## src/rtl/freq_meter_mc.sv

```systemverilog
// Multi-channel gated frequency/duty meter: shared gate window, per-channel edge and
// high-time counters with saturation, single-shot or continuous operation.
module freq_meter_mc #(
   parameter int unsigned NUM_CH      = 4,
   parameter int unsigned CNT_W       = 32,
   parameter int unsigned GATE_CYCLES = 100000000,
   parameter int unsigned GATE_W      = 32,
   parameter int unsigned SYNC_STAGES = 2
) (
   input  logic                     clk,
   input  logic                     rst,
   input  logic [NUM_CH-1:0]        sig_in,
   input  logic [NUM_CH-1:0]        ch_en,
   input  logic                     cont,
   input  logic                     start,
   output logic                     busy,
   output logic                     meas_valid,
   output logic [NUM_CH*CNT_W-1:0]  edge_cnt,
   output logic [NUM_CH*CNT_W-1:0]  high_cnt,
   output logic [NUM_CH-1:0]        ovf
);

   localparam logic [CNT_W-1:0]  CNT_MAX   = '1;
   localparam logic [GATE_W-1:0] GATE_LAST = GATE_W'(GATE_CYCLES - 1);

   typedef enum logic [1:0] {IDLE, GATE, DONE} state_t;

   state_t                            state;
   logic [GATE_W-1:0]                 gate_cnt;
   logic [NUM_CH-1:0]                 en_q;
   logic [SYNC_STAGES-1:0][NUM_CH-1:0] sync_q;
   logic [NUM_CH-1:0]                 dly_q;
   logic [NUM_CH-1:0]                 lvl;
   logic [NUM_CH-1:0]                 rise;
   logic [NUM_CH-1:0][CNT_W-1:0]      edge_w, high_w, edge_nx, high_nx;
   logic [NUM_CH-1:0]                 ovf_w, ovf_nx;
   logic                              enter_gate;

   // Input synchroniser chain plus one delay stage for rising-edge detection
   always_ff @(posedge clk or posedge rst) begin
      if (rst) begin
         sync_q <= '0;
         dly_q  <= '0;
      end else begin
         sync_q <= {sync_q[SYNC_STAGES-2:0], sig_in};
         dly_q  <= sync_q[SYNC_STAGES-1];
      end
   end

   assign lvl  = sync_q[SYNC_STAGES-1];
   assign rise = lvl & ~dly_q;

   // Saturating next values of the working counters for the current gate cycle
   always_comb begin
      edge_nx = edge_w;
      high_nx = high_w;
      ovf_nx  = ovf_w;
      for (int i = 0; i < int'(NUM_CH); i++) begin
         if (en_q[i]) begin
            if (rise[i] && edge_w[i] != CNT_MAX) edge_nx[i] = edge_w[i] + CNT_W'(1);
            if (lvl[i]  && high_w[i] != CNT_MAX) high_nx[i] = high_w[i] + CNT_W'(1);
         end
         ovf_nx[i] = ovf_w[i] | (edge_nx[i] == CNT_MAX) | (high_nx[i] == CNT_MAX);
      end
   end

   assign enter_gate = ((state == IDLE) && (start || cont)) || ((state == DONE) && cont);

   // Gate sequencer; results are published together with the valid pulse in DONE
   always_ff @(posedge clk or posedge rst) begin
      if (rst) begin
         state      <= IDLE;
         gate_cnt   <= '0;
         en_q       <= '0;
         edge_w     <= '0;
         high_w     <= '0;
         ovf_w      <= '0;
         busy       <= 1'b0;
         meas_valid <= 1'b0;
         edge_cnt   <= '0;
         high_cnt   <= '0;
         ovf        <= '0;
      end else begin
         meas_valid <= 1'b0;
         if (enter_gate) begin
            state    <= GATE;
            gate_cnt <= '0;
            en_q     <= ch_en;
            edge_w   <= '0;
            high_w   <= '0;
            ovf_w    <= '0;
            busy     <= 1'b1;
         end else begin
            case (state)
               IDLE: ;
               GATE: begin
                  gate_cnt <= gate_cnt + GATE_W'(1);
                  edge_w   <= edge_nx;
                  high_w   <= high_nx;
                  ovf_w    <= ovf_nx;
                  if (gate_cnt == GATE_LAST) begin
                     state      <= DONE;
                     busy       <= 1'b0;
                     meas_valid <= 1'b1;
                     edge_cnt   <= edge_nx;
                     high_cnt   <= high_nx;
                     ovf        <= ovf_nx;
                  end
               end
               DONE:    state <= IDLE;
               default: state <= IDLE;
            endcase
         end
      end
   end

endmodule

```

## config.mk

```make
export PLATFORM = asap7
export DESIGN_NAME = freq_meter_mc
export DESIGN_NICKNAME = d
export VERILOG_FILES = /design/src/rtl/freq_meter_mc.sv
export SDC_FILE = /design/constraint.sdc
export NUM_CORES = 2
export LEC_CHECK = 0
export ABC_CLOCK_PERIOD_IN_PS = 3340
export BUFFER_PORTS_ARGS = -buffer_cell BUFx4_ASAP7_75t_R
export CAP_MARGIN = 5
export CORE_MARGIN = 1.2
export CORE_UTILIZATION = 60
export CORNER = TC
export DETAILED_ROUTE_END_ITERATION = 8
export PLACE_DENSITY = 0.81
export RECOVER_POWER = 25
export SLEW_MARGIN = 25
export SYNTH_ARGS = -nofsm -noshare
export SYNTH_HDL_FRONTEND = slang
export SYNTH_SLANG_ARGS = --single-unit
```

## constraint.sdc

```tcl
# times in ps, capacitances in fF
create_clock -name clk -period 3340 [get_ports clk]
set_input_delay 501 -clock clk [delete_from_list [all_inputs] [get_ports clk]]
set_output_delay 501 -clock clk [all_outputs]
set_load 5 [all_outputs]
```

## asap7_excerpts/config.mk

```make
# Some lines of asap7/config.mk
# The design's config.mk overrides what is set with ?=.
export DONT_USE_CELLS          = *x1p*_ASAP7* *xp*_ASAP7*
export DONT_USE_CELLS          += SDF* ICG*
export IO_PLACER_H             ?= M4
export IO_PLACER_V             ?= M5
export MIN_ROUTING_LAYER       ?= M2
export MIN_CLK_ROUTING_LAYER   ?= M4
export MAX_ROUTING_LAYER       ?= M7
```

## asap7_excerpts/tech.lef

```lef
# Some lines of asap7/lef/asap7_tech_1x_201209.lef
LAYER M2
  TYPE ROUTING ;
  DIRECTION HORIZONTAL ;
  WIDTH 0.018 ;
  PITCH 0.045 0.036 ;
END M2
LAYER M3
  TYPE ROUTING ;
  DIRECTION VERTICAL ;
  PITCH 0.036 ;
  WIDTH 0.018 ;
END M3
LAYER M4
  TYPE ROUTING ;
  DIRECTION HORIZONTAL ;
  PITCH 0.048 ;
  WIDTH 0.024 ;
END M4
LAYER M5
  TYPE ROUTING ;
  DIRECTION VERTICAL ;
  PITCH 0.048 ;
  WIDTH 0.024 ;
END M5
LAYER M6
  TYPE ROUTING ;
  DIRECTION HORIZONTAL ;
  PITCH 0.064 ;
  WIDTH 0.032 ;
END M6
LAYER M7
  TYPE ROUTING ;
  DIRECTION VERTICAL ;
  PITCH 0.064 ;
  WIDTH 0.032 ;
  TYPE ROUTING ;
  DIRECTION VERTICAL ;
END M7
# Some lines of asap7/lef/asap7sc7p5t_28_R_1x_220121a.lef
SITE asap7sc7p5t
  CLASS CORE ;
  SIZE 0.054 BY 0.270 ;
END asap7sc7p5t
```

## asap7_excerpts/setRC.tcl

```tcl
# Some lines of asap7/setRC.tcl
# Resistance in kohm and capacitance in fF, per um of wire. Final timing uses extracted values instead.
set_layer_rc -layer M2 -resistance 4.62311E-02 -capacitance 1.84542E-01
set_layer_rc -layer M3 -resistance 3.63251E-02 -capacitance 1.53955E-01
set_layer_rc -layer M4 -resistance 2.03083E-02 -capacitance 1.89434E-01
set_layer_rc -layer M5 -resistance 1.93005E-02 -capacitance 1.71593E-01
set_layer_rc -layer M6 -resistance 1.18619E-02 -capacitance 1.76146E-01
set_layer_rc -layer M7 -resistance 1.25311E-02 -capacitance 1.47030E-01
set_wire_rc -signal -resistance 3.23151E-02 -capacitance 1.73323E-01
set_wire_rc -clock -resistance 5.13971E-02 -capacitance 1.44549E-01
```

## asap7_excerpts/cells.lib

```liberty
/* Parts of the Liberty data used for synthesis and timing (excerpt, values as in the source).
   Cells: for some kinds of gate, the type with the most total area after synthesis. It also covers
   part of the worst setup path after synthesis. Delay tables are given for some arcs of that path,
   cut to the rows and columns near its slews and loads. Further tables are examples, with their
   first few index points only. All files have the units and conditions of the first. Other cells,
   attributes and tables are omitted. */
/* asap7/lib/NLDM/asap7sc7p5t_AO_RVT_TT_nldm_211120.lib.gz */
library (asap7sc7p5t_AO_RVT_TT_nldm_211120) {
  delay_model : table_lookup;
  capacitive_load_unit (1,ff);
  leakage_power_unit : "1pW";
  time_unit : "1ps";
  voltage_unit : "1V";
  nom_temperature : 25;
  nom_voltage : 0.7;
  operating_conditions (PVT_0P7V_25C) {
    process : 1;
    temperature : 25;
    voltage : 0.7;
  }
  lu_table_template (delay_template_7x7_x1) {
    variable_1 : input_net_transition;
    variable_2 : total_output_net_capacitance;
  }
  cell (AO21x1_ASAP7_75t_R) {
    area : 0.08748;
    leakage_power () {
      value : 121.333;
    }
    pin (Y) {
      direction : output;
      function : "(A1 * A2) + (B)";
      timing () {
        related_pin : "A2";
        timing_sense : positive_unate;
        timing_type : combinational;
        cell_fall (delay_template_7x7_x1) {
          index_1 ("10, 20, 40, 80");
          index_2 ("2.88, 5.76");
          values ( \
            "28.467, 38.1198", \
            "31.5679, 41.2373", \
            "36.8163, 46.514", \
            "43.853, 53.7463" \
          );
        }
      }
    }
    pin (A1) {
      direction : input;
      capacitance : 0.556025;
    }
    pin (A2) {
      direction : input;
      capacitance : 0.57002;
    }
    pin (B) {
      direction : input;
      capacitance : 0.570737;
    }
  }
}
/* asap7/lib/NLDM/asap7sc7p5t_INVBUF_RVT_TT_nldm_220122.lib.gz */
library (asap7sc7p5t_INVBUF_RVT_TT_nldm_211120) {
  cell (INVx1_ASAP7_75t_R) {
    area : 0.04374;
    leakage_power () {
      value : 51.1588;
    }
    pin (Y) {
      direction : output;
      function : "!A";
    }
    pin (A) {
      direction : input;
      capacitance : 0.619928;
    }
  }
}
/* asap7/lib/NLDM/asap7sc7p5t_OA_RVT_TT_nldm_211120.lib.gz */
library (asap7sc7p5t_OA_RVT_TT_nldm_211120) {
  lu_table_template (delay_template_7x7_x1) {
    variable_1 : input_net_transition;
    variable_2 : total_output_net_capacitance;
  }
  cell (OAI21x1_ASAP7_75t_R) {
    area : 0.11664;
    leakage_power () {
      value : 140.085;
    }
    pin (Y) {
      direction : output;
      function : "(!A1 * !A2) + (!B)";
      timing () {
        related_pin : "A2";
        timing_sense : negative_unate;
        timing_type : combinational;
        cell_rise (delay_template_7x7_x1) {
          index_1 ("10, 20");
          index_2 ("0.72, 1.44, 2.88");
          values ( \
            "11.6909, 14.5349, 20.1832", \
            "14.1583, 17.2087, 22.8561" \
          );
        }
      }
    }
    pin (A1) {
      direction : input;
      capacitance : 1.1124;
    }
    pin (A2) {
      direction : input;
      capacitance : 0.952497;
    }
    pin (B) {
      direction : input;
      capacitance : 1.25069;
    }
  }
}
/* asap7/lib/NLDM/asap7sc7p5t_SEQ_RVT_TT_nldm_220123.lib */
library (asap7sc7p5t_SEQ_RVT_TT_nldm_220123) {
  power_lut_template (passive_power_template_7x1) {
    variable_1 : input_transition_time;
  }
  cell (DFFASRHQNx1_ASAP7_75t_R) {
    area : 0.37908;
    leakage_power () {
      value : 288.555;
    }
    pin (QN) {
      direction : output;
      function : "IQN";
    }
    pin (CLK) {
      direction : input;
      capacitance : 0.462899;
      internal_power () {
        when : "(!D * !RESETN * !SETN * !QN)";
        rise_power (passive_power_template_7x1) {
          index_1 ("5, 10, 20");
          values ( \
            "0.267014, 0.264108, 0.259228" \
          );
        }
      }
    }
    pin (D) {
      direction : input;
      capacitance : 0.561679;
    }
    pin (RESETN) {
      direction : input;
      capacitance : 0.73979;
    }
    pin (SETN) {
      direction : input;
      capacitance : 1.07945;
    }
    ff (IQN,IQNN) {
      clear : "!SETN";
      clocked_on : "CLK";
      next_state : "!D";
      preset : "!RESETN";
    }
  }
}
/* asap7/lib/NLDM/asap7sc7p5t_SIMPLE_RVT_TT_nldm_211120.lib.gz */
library (asap7sc7p5t_SIMPLE_RVT_TT_nldm_211120) {
  lu_table_template (delay_template_7x7_x1) {
    variable_1 : input_net_transition;
    variable_2 : total_output_net_capacitance;
  }
  cell (AND3x1_ASAP7_75t_R) {
    area : 0.08748;
    pin (Y) {
      direction : output;
      function : "(A * B * C)";
      timing () {
        related_pin : "C";
        timing_sense : positive_unate;
        timing_type : combinational;
        cell_rise (delay_template_7x7_x1) {
          index_1 ("20, 40");
          index_2 ("0.72, 1.44");
          values ( \
            "26.0358, 29.7683", \
            "28.9377, 32.7618" \
          );
        }
      }
    }
    pin (A) {
      direction : input;
      capacitance : 0.589755;
    }
    pin (B) {
      direction : input;
      capacitance : 0.553015;
    }
    pin (C) {
      direction : input;
      capacitance : 0.55229;
    }
  }
  cell (OR4x1_ASAP7_75t_R) {
    area : 0.10206;
    pin (Y) {
      direction : output;
      function : "(A) + (B) + (C) + (D)";
      timing () {
        related_pin : "D";
        timing_sense : positive_unate;
        timing_type : combinational;
        cell_fall (delay_template_7x7_x1) {
          index_1 ("20, 40, 80");
          index_2 ("1.44, 2.88, 5.76");
          values ( \
            "43.6281, 50.2253, 61.2706", \
            "47.0284, 53.5922, 64.6341", \
            "52.0525, 58.8766, 70.0989" \
          );
        }
      }
    }
    pin (A) {
      direction : input;
      capacitance : 0.596175;
    }
    pin (B) {
      direction : input;
      capacitance : 0.551855;
    }
    pin (C) {
      direction : input;
      capacitance : 0.547777;
    }
    pin (D) {
      direction : input;
      capacitance : 0.567232;
    }
  }
  cell (XNOR2x2_ASAP7_75t_R) {
    area : 0.16038;
    leakage_power () {
      value : 236.537;
    }
    pin (Y) {
      direction : output;
      function : "(A * B) + (!A * !B)";
    }
    pin (A) {
      direction : input;
      capacitance : 0.972655;
    }
    pin (B) {
      direction : input;
      capacitance : 0.940348;
    }
  }
}
```

## After elaboration in Yosys (flattened, before gate mapping)

Cells that the tools add are included.

| storage, ports and cells | value |
|---|---|
| word-level logic and storage cells | 112 |
| memories kept | 0 |
| latch bits | 0 |
| output and inout port bits | 262 |
| register bits | 572 |
| memory bits (writable) | 0 |
| bits in read-only memories | 0 |

| operators by class | value |
|---|---|
| equal/unequal tests | 21 |
| shift-type cells | 0 |
| order comparisons | 0 |
| muxes and demuxes | 33 |
| divide/modulo/power cells | 0 |
| $add $sub $neg | 9 |
| bitwise logic cells | 11 |
| $mul | 0 |
| reduce and logical (&&, ||, !) cells | 18 |

Operators by type and width:

| operator | count |
|---|---|
| 32-bit two-way mux | 18 |
| 128-bit two-way mux | 4 |
| 32-bit by 1-bit adder with 32-bit output (second input constant) | 9 |
| 32-bit equality test (second input constant) | 8 |
| 32-bit inequality test (second input constant) | 8 |
| 32-bit by 27-bit equality test with 1-bit output (second input constant) | 1 |
| 1-bit logical AND | 10 |
| 4-bit two-way mux | 2 |
| 1-bit bitwise OR | 8 |
| 1-bit two-way mux | 6 |
| 4-bit bitwise AND | 1 |
| 2-bit two-way mux | 2 |
| 4-bit inverter | 1 |
| 2-bit one-hot mux with 2 select lines | 1 |
| 2-bit AND reduction | 2 |
| 2-bit nonzero test | 2 |
| 3-bit inequality test (second input constant) | 1 |
| 3-bit AND reduction | 1 |
| 2-bit by 1-bit equality test with 1-bit output (second input constant) | 1 |
| 2-bit equality test (second input constant) | 1 |
| 2-bit logical NOT | 1 |
| 1-bit logical OR | 2 |
| 2-bit inequality test (second input constant) | 1 |
| 1-bit inverter | 1 |

## Logic depth before layout (Yosys ltp)

| logic depth | value |
|---|---|
| depth in word-level cells | 10 |
| mapped depth | 12 |

## Worst setup path before layout

Ideal clock, no wire load.

| timing | value |
|---|---|
| path kind | input-to-reg |
| start point | input start |
| end point | register gate_cnt[28] |
| path buffers | 0 |
| data arrival time | 785.3 ps |
| data required time | 3,319.0 ps |
| stages | 9 |
| library setup time | 21.0 ps |
| setup slack | 2,533.8 ps |
| path through | AO21x1 NAND2x1 AO21x1 OR5x1 OR4x1 OR3x1 OR2x2 OAI21x1 AND3x1 |

| between the ends | value |
|---|---|
| cells in the longest elaborated chain, start to end | 4 |
| elaborated cells between the ends (all ways) | 5 |

Ends and longest elaborated chain:

| what | RTL line | RTL |
|---|---|---|
| start: declaration | 15 | `input logic start,` |
| 1-bit logical OR * | 67 | `assign enter_gate = ((state == IDLE) && (start \|\| cont)) \|\| ((state == DONE) && cont);` |
| 1-bit logical AND * | 67 |  |
| 1-bit logical OR * | 67 |  |
| 32-bit two-way mux / 2-bit nonzero test (equally long branches) | n/a |  |
| end signal: assignment | 97 | `gate_cnt <= gate_cnt + GATE_W'(1);` |
| end: declaration | 29 | `logic [GATE_W-1:0] gate_cnt;` |

Mark *: on every way between the ends. The rest lies on a longest branch, timed or not.
A chain may end at the register's enable or synchronous reset.

## Cells and area after synthesis, for the excerpt's cell types

Instances and area:

| cell type | count | area of all instances (µm²) |
|---|---|---|
| DFFASRHQNx1 | 572 | 216.834 |
| AO21x1 | 380 | 33.242 |
| OAI21x1 | 188 | 21.928 |
| XNOR2x2 | 123 | 19.727 |
| INVx1 | 429 | 18.764 |
| AND3x1 | 158 | 13.822 |
| OR4x1 | 107 | 10.920 |
| types not in the excerpt (31) | 1,415 | 141.528 |
| all cells | 3,372 | 476.766 |

## Cell delays on the worst setup path before layout

Ideal clock, no wire load.

| launch | value |
|---|---|
| path kind | input-to-reg |
| arrival at the input port | 501.0 ps |

Arc by arc:

| cell type | timing arc | transitions | input transition (ps) | load capacitance (fF) | arc delay (ps) | arrival at the output (ps) |
|---|---|---|---|---|---|---|
| AO21x1 | A2 to Y | rise to rise | 0.0 | 1.51 | 18.9 | 519.9 |
| NAND2x1 | B to Y | rise to fall | 17.7 | 3.15 | 17.8 | 537.7 |
| AO21x1 | A2 to Y | fall to fall | 25.2 | 3.07 | 33.6 | 571.2 |
| OR5x1 | E to Y | fall to fall | 25.2 | 2.63 | 59.8 | 631.0 |
| OR4x1 | D to Y | fall to fall | 29.9 | 2.61 | 50.7 | 681.7 |
| OR3x1 | C to Y | fall to fall | 27.3 | 1.51 | 36.4 | 718.1 |
| OR2x2 | B to Y | fall to fall | 17.8 | 2.58 | 29.3 | 747.4 |
| OAI21x1 | A2 to Y | fall to rise | 15.7 | 0.55 | 12.4 | 759.8 |
| AND3x1 | C to Y | rise to rise | 21.5 | 0.56 | 25.4 | 785.3 |

| at the end point | value |
|---|---|
| data arrival time | 785.3 ps |
| data required time | 3,319.0 ps |
| setup slack | 2,533.8 ps |

==> flow_summary.yaml <==
power:
  p_leak_nw: 462
  ir_drop_mv: 0.655
  pwr_density_cell_nw_per_um2: 659
clock_tree:
  clk_pin_slew_ps: 18
  cts-root-buf: "BUFx8"
  cts_tree: "built"
  postCtsSetupRepairBufs: 0
  hold_buffers: 0
  cts_max_level: 1
  cts_inserted_buffers: 31
  cts_buffer_depth: 3
  worstSkewPairLatency_ps: 107
  clock_sinks: 572
  ctsResizeCount: 0
layout:
  drive_gt1_share_pct: 23.7
  multiInputGateArea_um2: 227
  fillers: 4103
  fin_cells: 4363
  syn_to_final_growth_pct: 12.9
  seq_area_um2: 217
  layout.nets: 4095
  most-common-layout-cells: "DFFASRHQNx1, TIEHIx1, INVx1, AO21x1, BUFx4"
  antenna_cells: 0
detailed_routing:
  vias_per_cell: 8.01
  route.layer.m2.wl_um: 3760
  drt_first_pass_iters: 4
  vias: 35000
  drtIter0Drc: 910
  dr_wl_m3_um: 5550
  dr_wl_m4_um: 1520
  ant_nets: 0
  wl_per_cell_um: 2.53
  wl_um: 11100
  route.detailed.drc: 0
setup_path:
  critPathTopFamily: "buffers and inverters"
  arrival_ps: 1251
  critPathLaunchType: "input port"
  crit_fanout: 102
  critPathCaptureType: "asynchronous set/reset pin"
  crit_slowest_cell: "INVx1"
  required_ps: 3463
  worstSetupPathType: "input port to asynchronous set/reset pin"
  crit_chain: "BUFx4 -> INVx1 -> BUFx2 -> BUFx3"
  path_buf_inv: 4
  critPathMaxStageDelay_ps: 252
sta:
  setup_ws_ps: 2212
  period_needed_ps: 1128
  rsz0062_at_grt: "false"
  tightest_slew_ps: 773
  timing.slew.headroom_pct: -142
  setup_tns_ps: 0
  max_freq_mhz: 886
  finalClockSkew_ps: 12.8
  hold_viol: 0
  setup_viol: 0
  finalCritPeriodShare_pct: 33.8
  slew_viol_final: 628
logic_synthesis:
  syn_area_um2: 477
  synth_ff_type: "DFFASRHQNx1"
  synth.avg_cell_area_um2: 0.141
  synth_area_leader_cell: "DFFASRHQNx1"
  synth_cells: 3372
  ys_ff_latch: 572
  synth_top_cells_by_area: "DFFASRHQNx1, AO21x1, OAI21x1"
  ys_seq_area_share_pct: 45.5
  synthArstFlopShare_pct: 100
  yosysUniqueCellTypes: 38
  yosysWarningCount: 1
  yosysTopAreaCellShare_pct: 45.5
global_routing:
  grt.overflow.total: 0
  grt_max_degree: 175
  grt_pass1_vias: 30000
  grt_pass1_wl_um: 16800
  grtUsageTotal_pct: 13.8
floorplan:
  num_rows: 103
  coreArea_um2: 782
  die_h_um: 30.6
  initial_core_util_pct: 60.9
  io_pins: 274
  dieArea_um2: 936
  die_width_um: 30.6
placement:
  dp_cells: 4308
  io_buffers: 273
  place.gp.congestion: 0.603
  place_hpwl_um: 7710
  dp_slack_ps: 2407
flow_run:
  max_cap_violations: 4
outcome:
  failed_checks: "max-capacitance violations, max-slew violations"
  status: "finished, violations left"
hold_path:
  min_path_type: "flop to flop"
cell usage after synthesis (all sizes together), types with 36 or more instances:
cell       instances
AND2             154
AND3             158
AND4              37
AO21             380
AOI21             36
BUF              195
DFFASRHQN        572
INV              429
NAND2            102
NOR2             169
OA21             158
OAI21            188
OR2               74
OR3              191
OR4              107
OR5               77
XNOR2            125
XOR2              67
area by class of cell:
type / instances / area share (%)
multi-input cells: 2175 / 42.1
inverters: 429 / 3.49
well taps: 258 / 1.40
flip-flops and latches: 572 / 40.3
clock buffers: 41 / 2.11
repair buffers: 302 / 5.68
clock inverters: 14 / 0.276
tie cells: 572 / 4.65
cells by family after synthesis:
| kind of cell | after synthesis | share of synthesized area [%] |
|---|---|---|
| and+or+nand+nor | 1129 | 22.4 |
| AOI/OAI and AO/OA | 854 | 18.7 |
| buffers and inverters | 624 | 6.98 |
| DFF | 572 | 45.5 |
| xor gates and xnor gates | 192 | 6.46 |
| other | 1 | 0.00917 |
path summary, 6_finish.rpt:
kind | from | to | slack, ps | cells after the start
min reg2reg | sync_q[0] | lvl[0] | 46 | 1
max reg2reg | gate_cnt[0] | edge_cnt[66] | 2464 | 9
min in group asynchronous | rst | edge_cnt[84] | 569 | 2
max | rst | high_w[49] | 2212 | 4
max in group clk | cont | high_w[106] | 2348 | 8
min | sync_q[0] | lvl[0] | 46 | 1
per-stage QoR:
stage	area, µm²	utilization (%)	hold slack, ps	total power, mW
after floorplan	502	-	46.6	0.206
after global placement	525	67.2	46.9	0.210
after detailed placement	526	67.3	47.3	0.210
after CTS	539	68.9	46.6	0.354
after global routing	538	68.8	47.6	0.363
final	538	68.8	46.4	0.355
metal layers:
metal	GRT usage, %	share of wire, %	vias up
M1	-	-	12300
M2	34.7	34	19400
M3	28.7	50	2940
M4	2.47	14	266
M5	1.87	2.1	0
M6	0	0	0
M7	0	0	-
where the power goes:
part | switching (mW) | internal (mW) | total [mW]
clock | 0.0730 | 0.0736 | 0.147
combinational | 0.0301 | 0.0240 | 0.0544
sequential | 0.0157 | 0.138 | 0.154
total | 0.119 | 0.236 | 0.355
flip-flops by register name, summed over array words and instances (netlist names):
name / count
busy: 1
dly_q: 4
edge_cnt: 128
edge_w: 128
en_q: 4
gate_cnt: 32
high_cnt: 128
high_w: 128
lvl: 4
meas_valid: 1
ovf: 4
ovf_w: 4
state: 2
sync_q: 4
No activity file was read; power rests on OpenSTA's default activity.
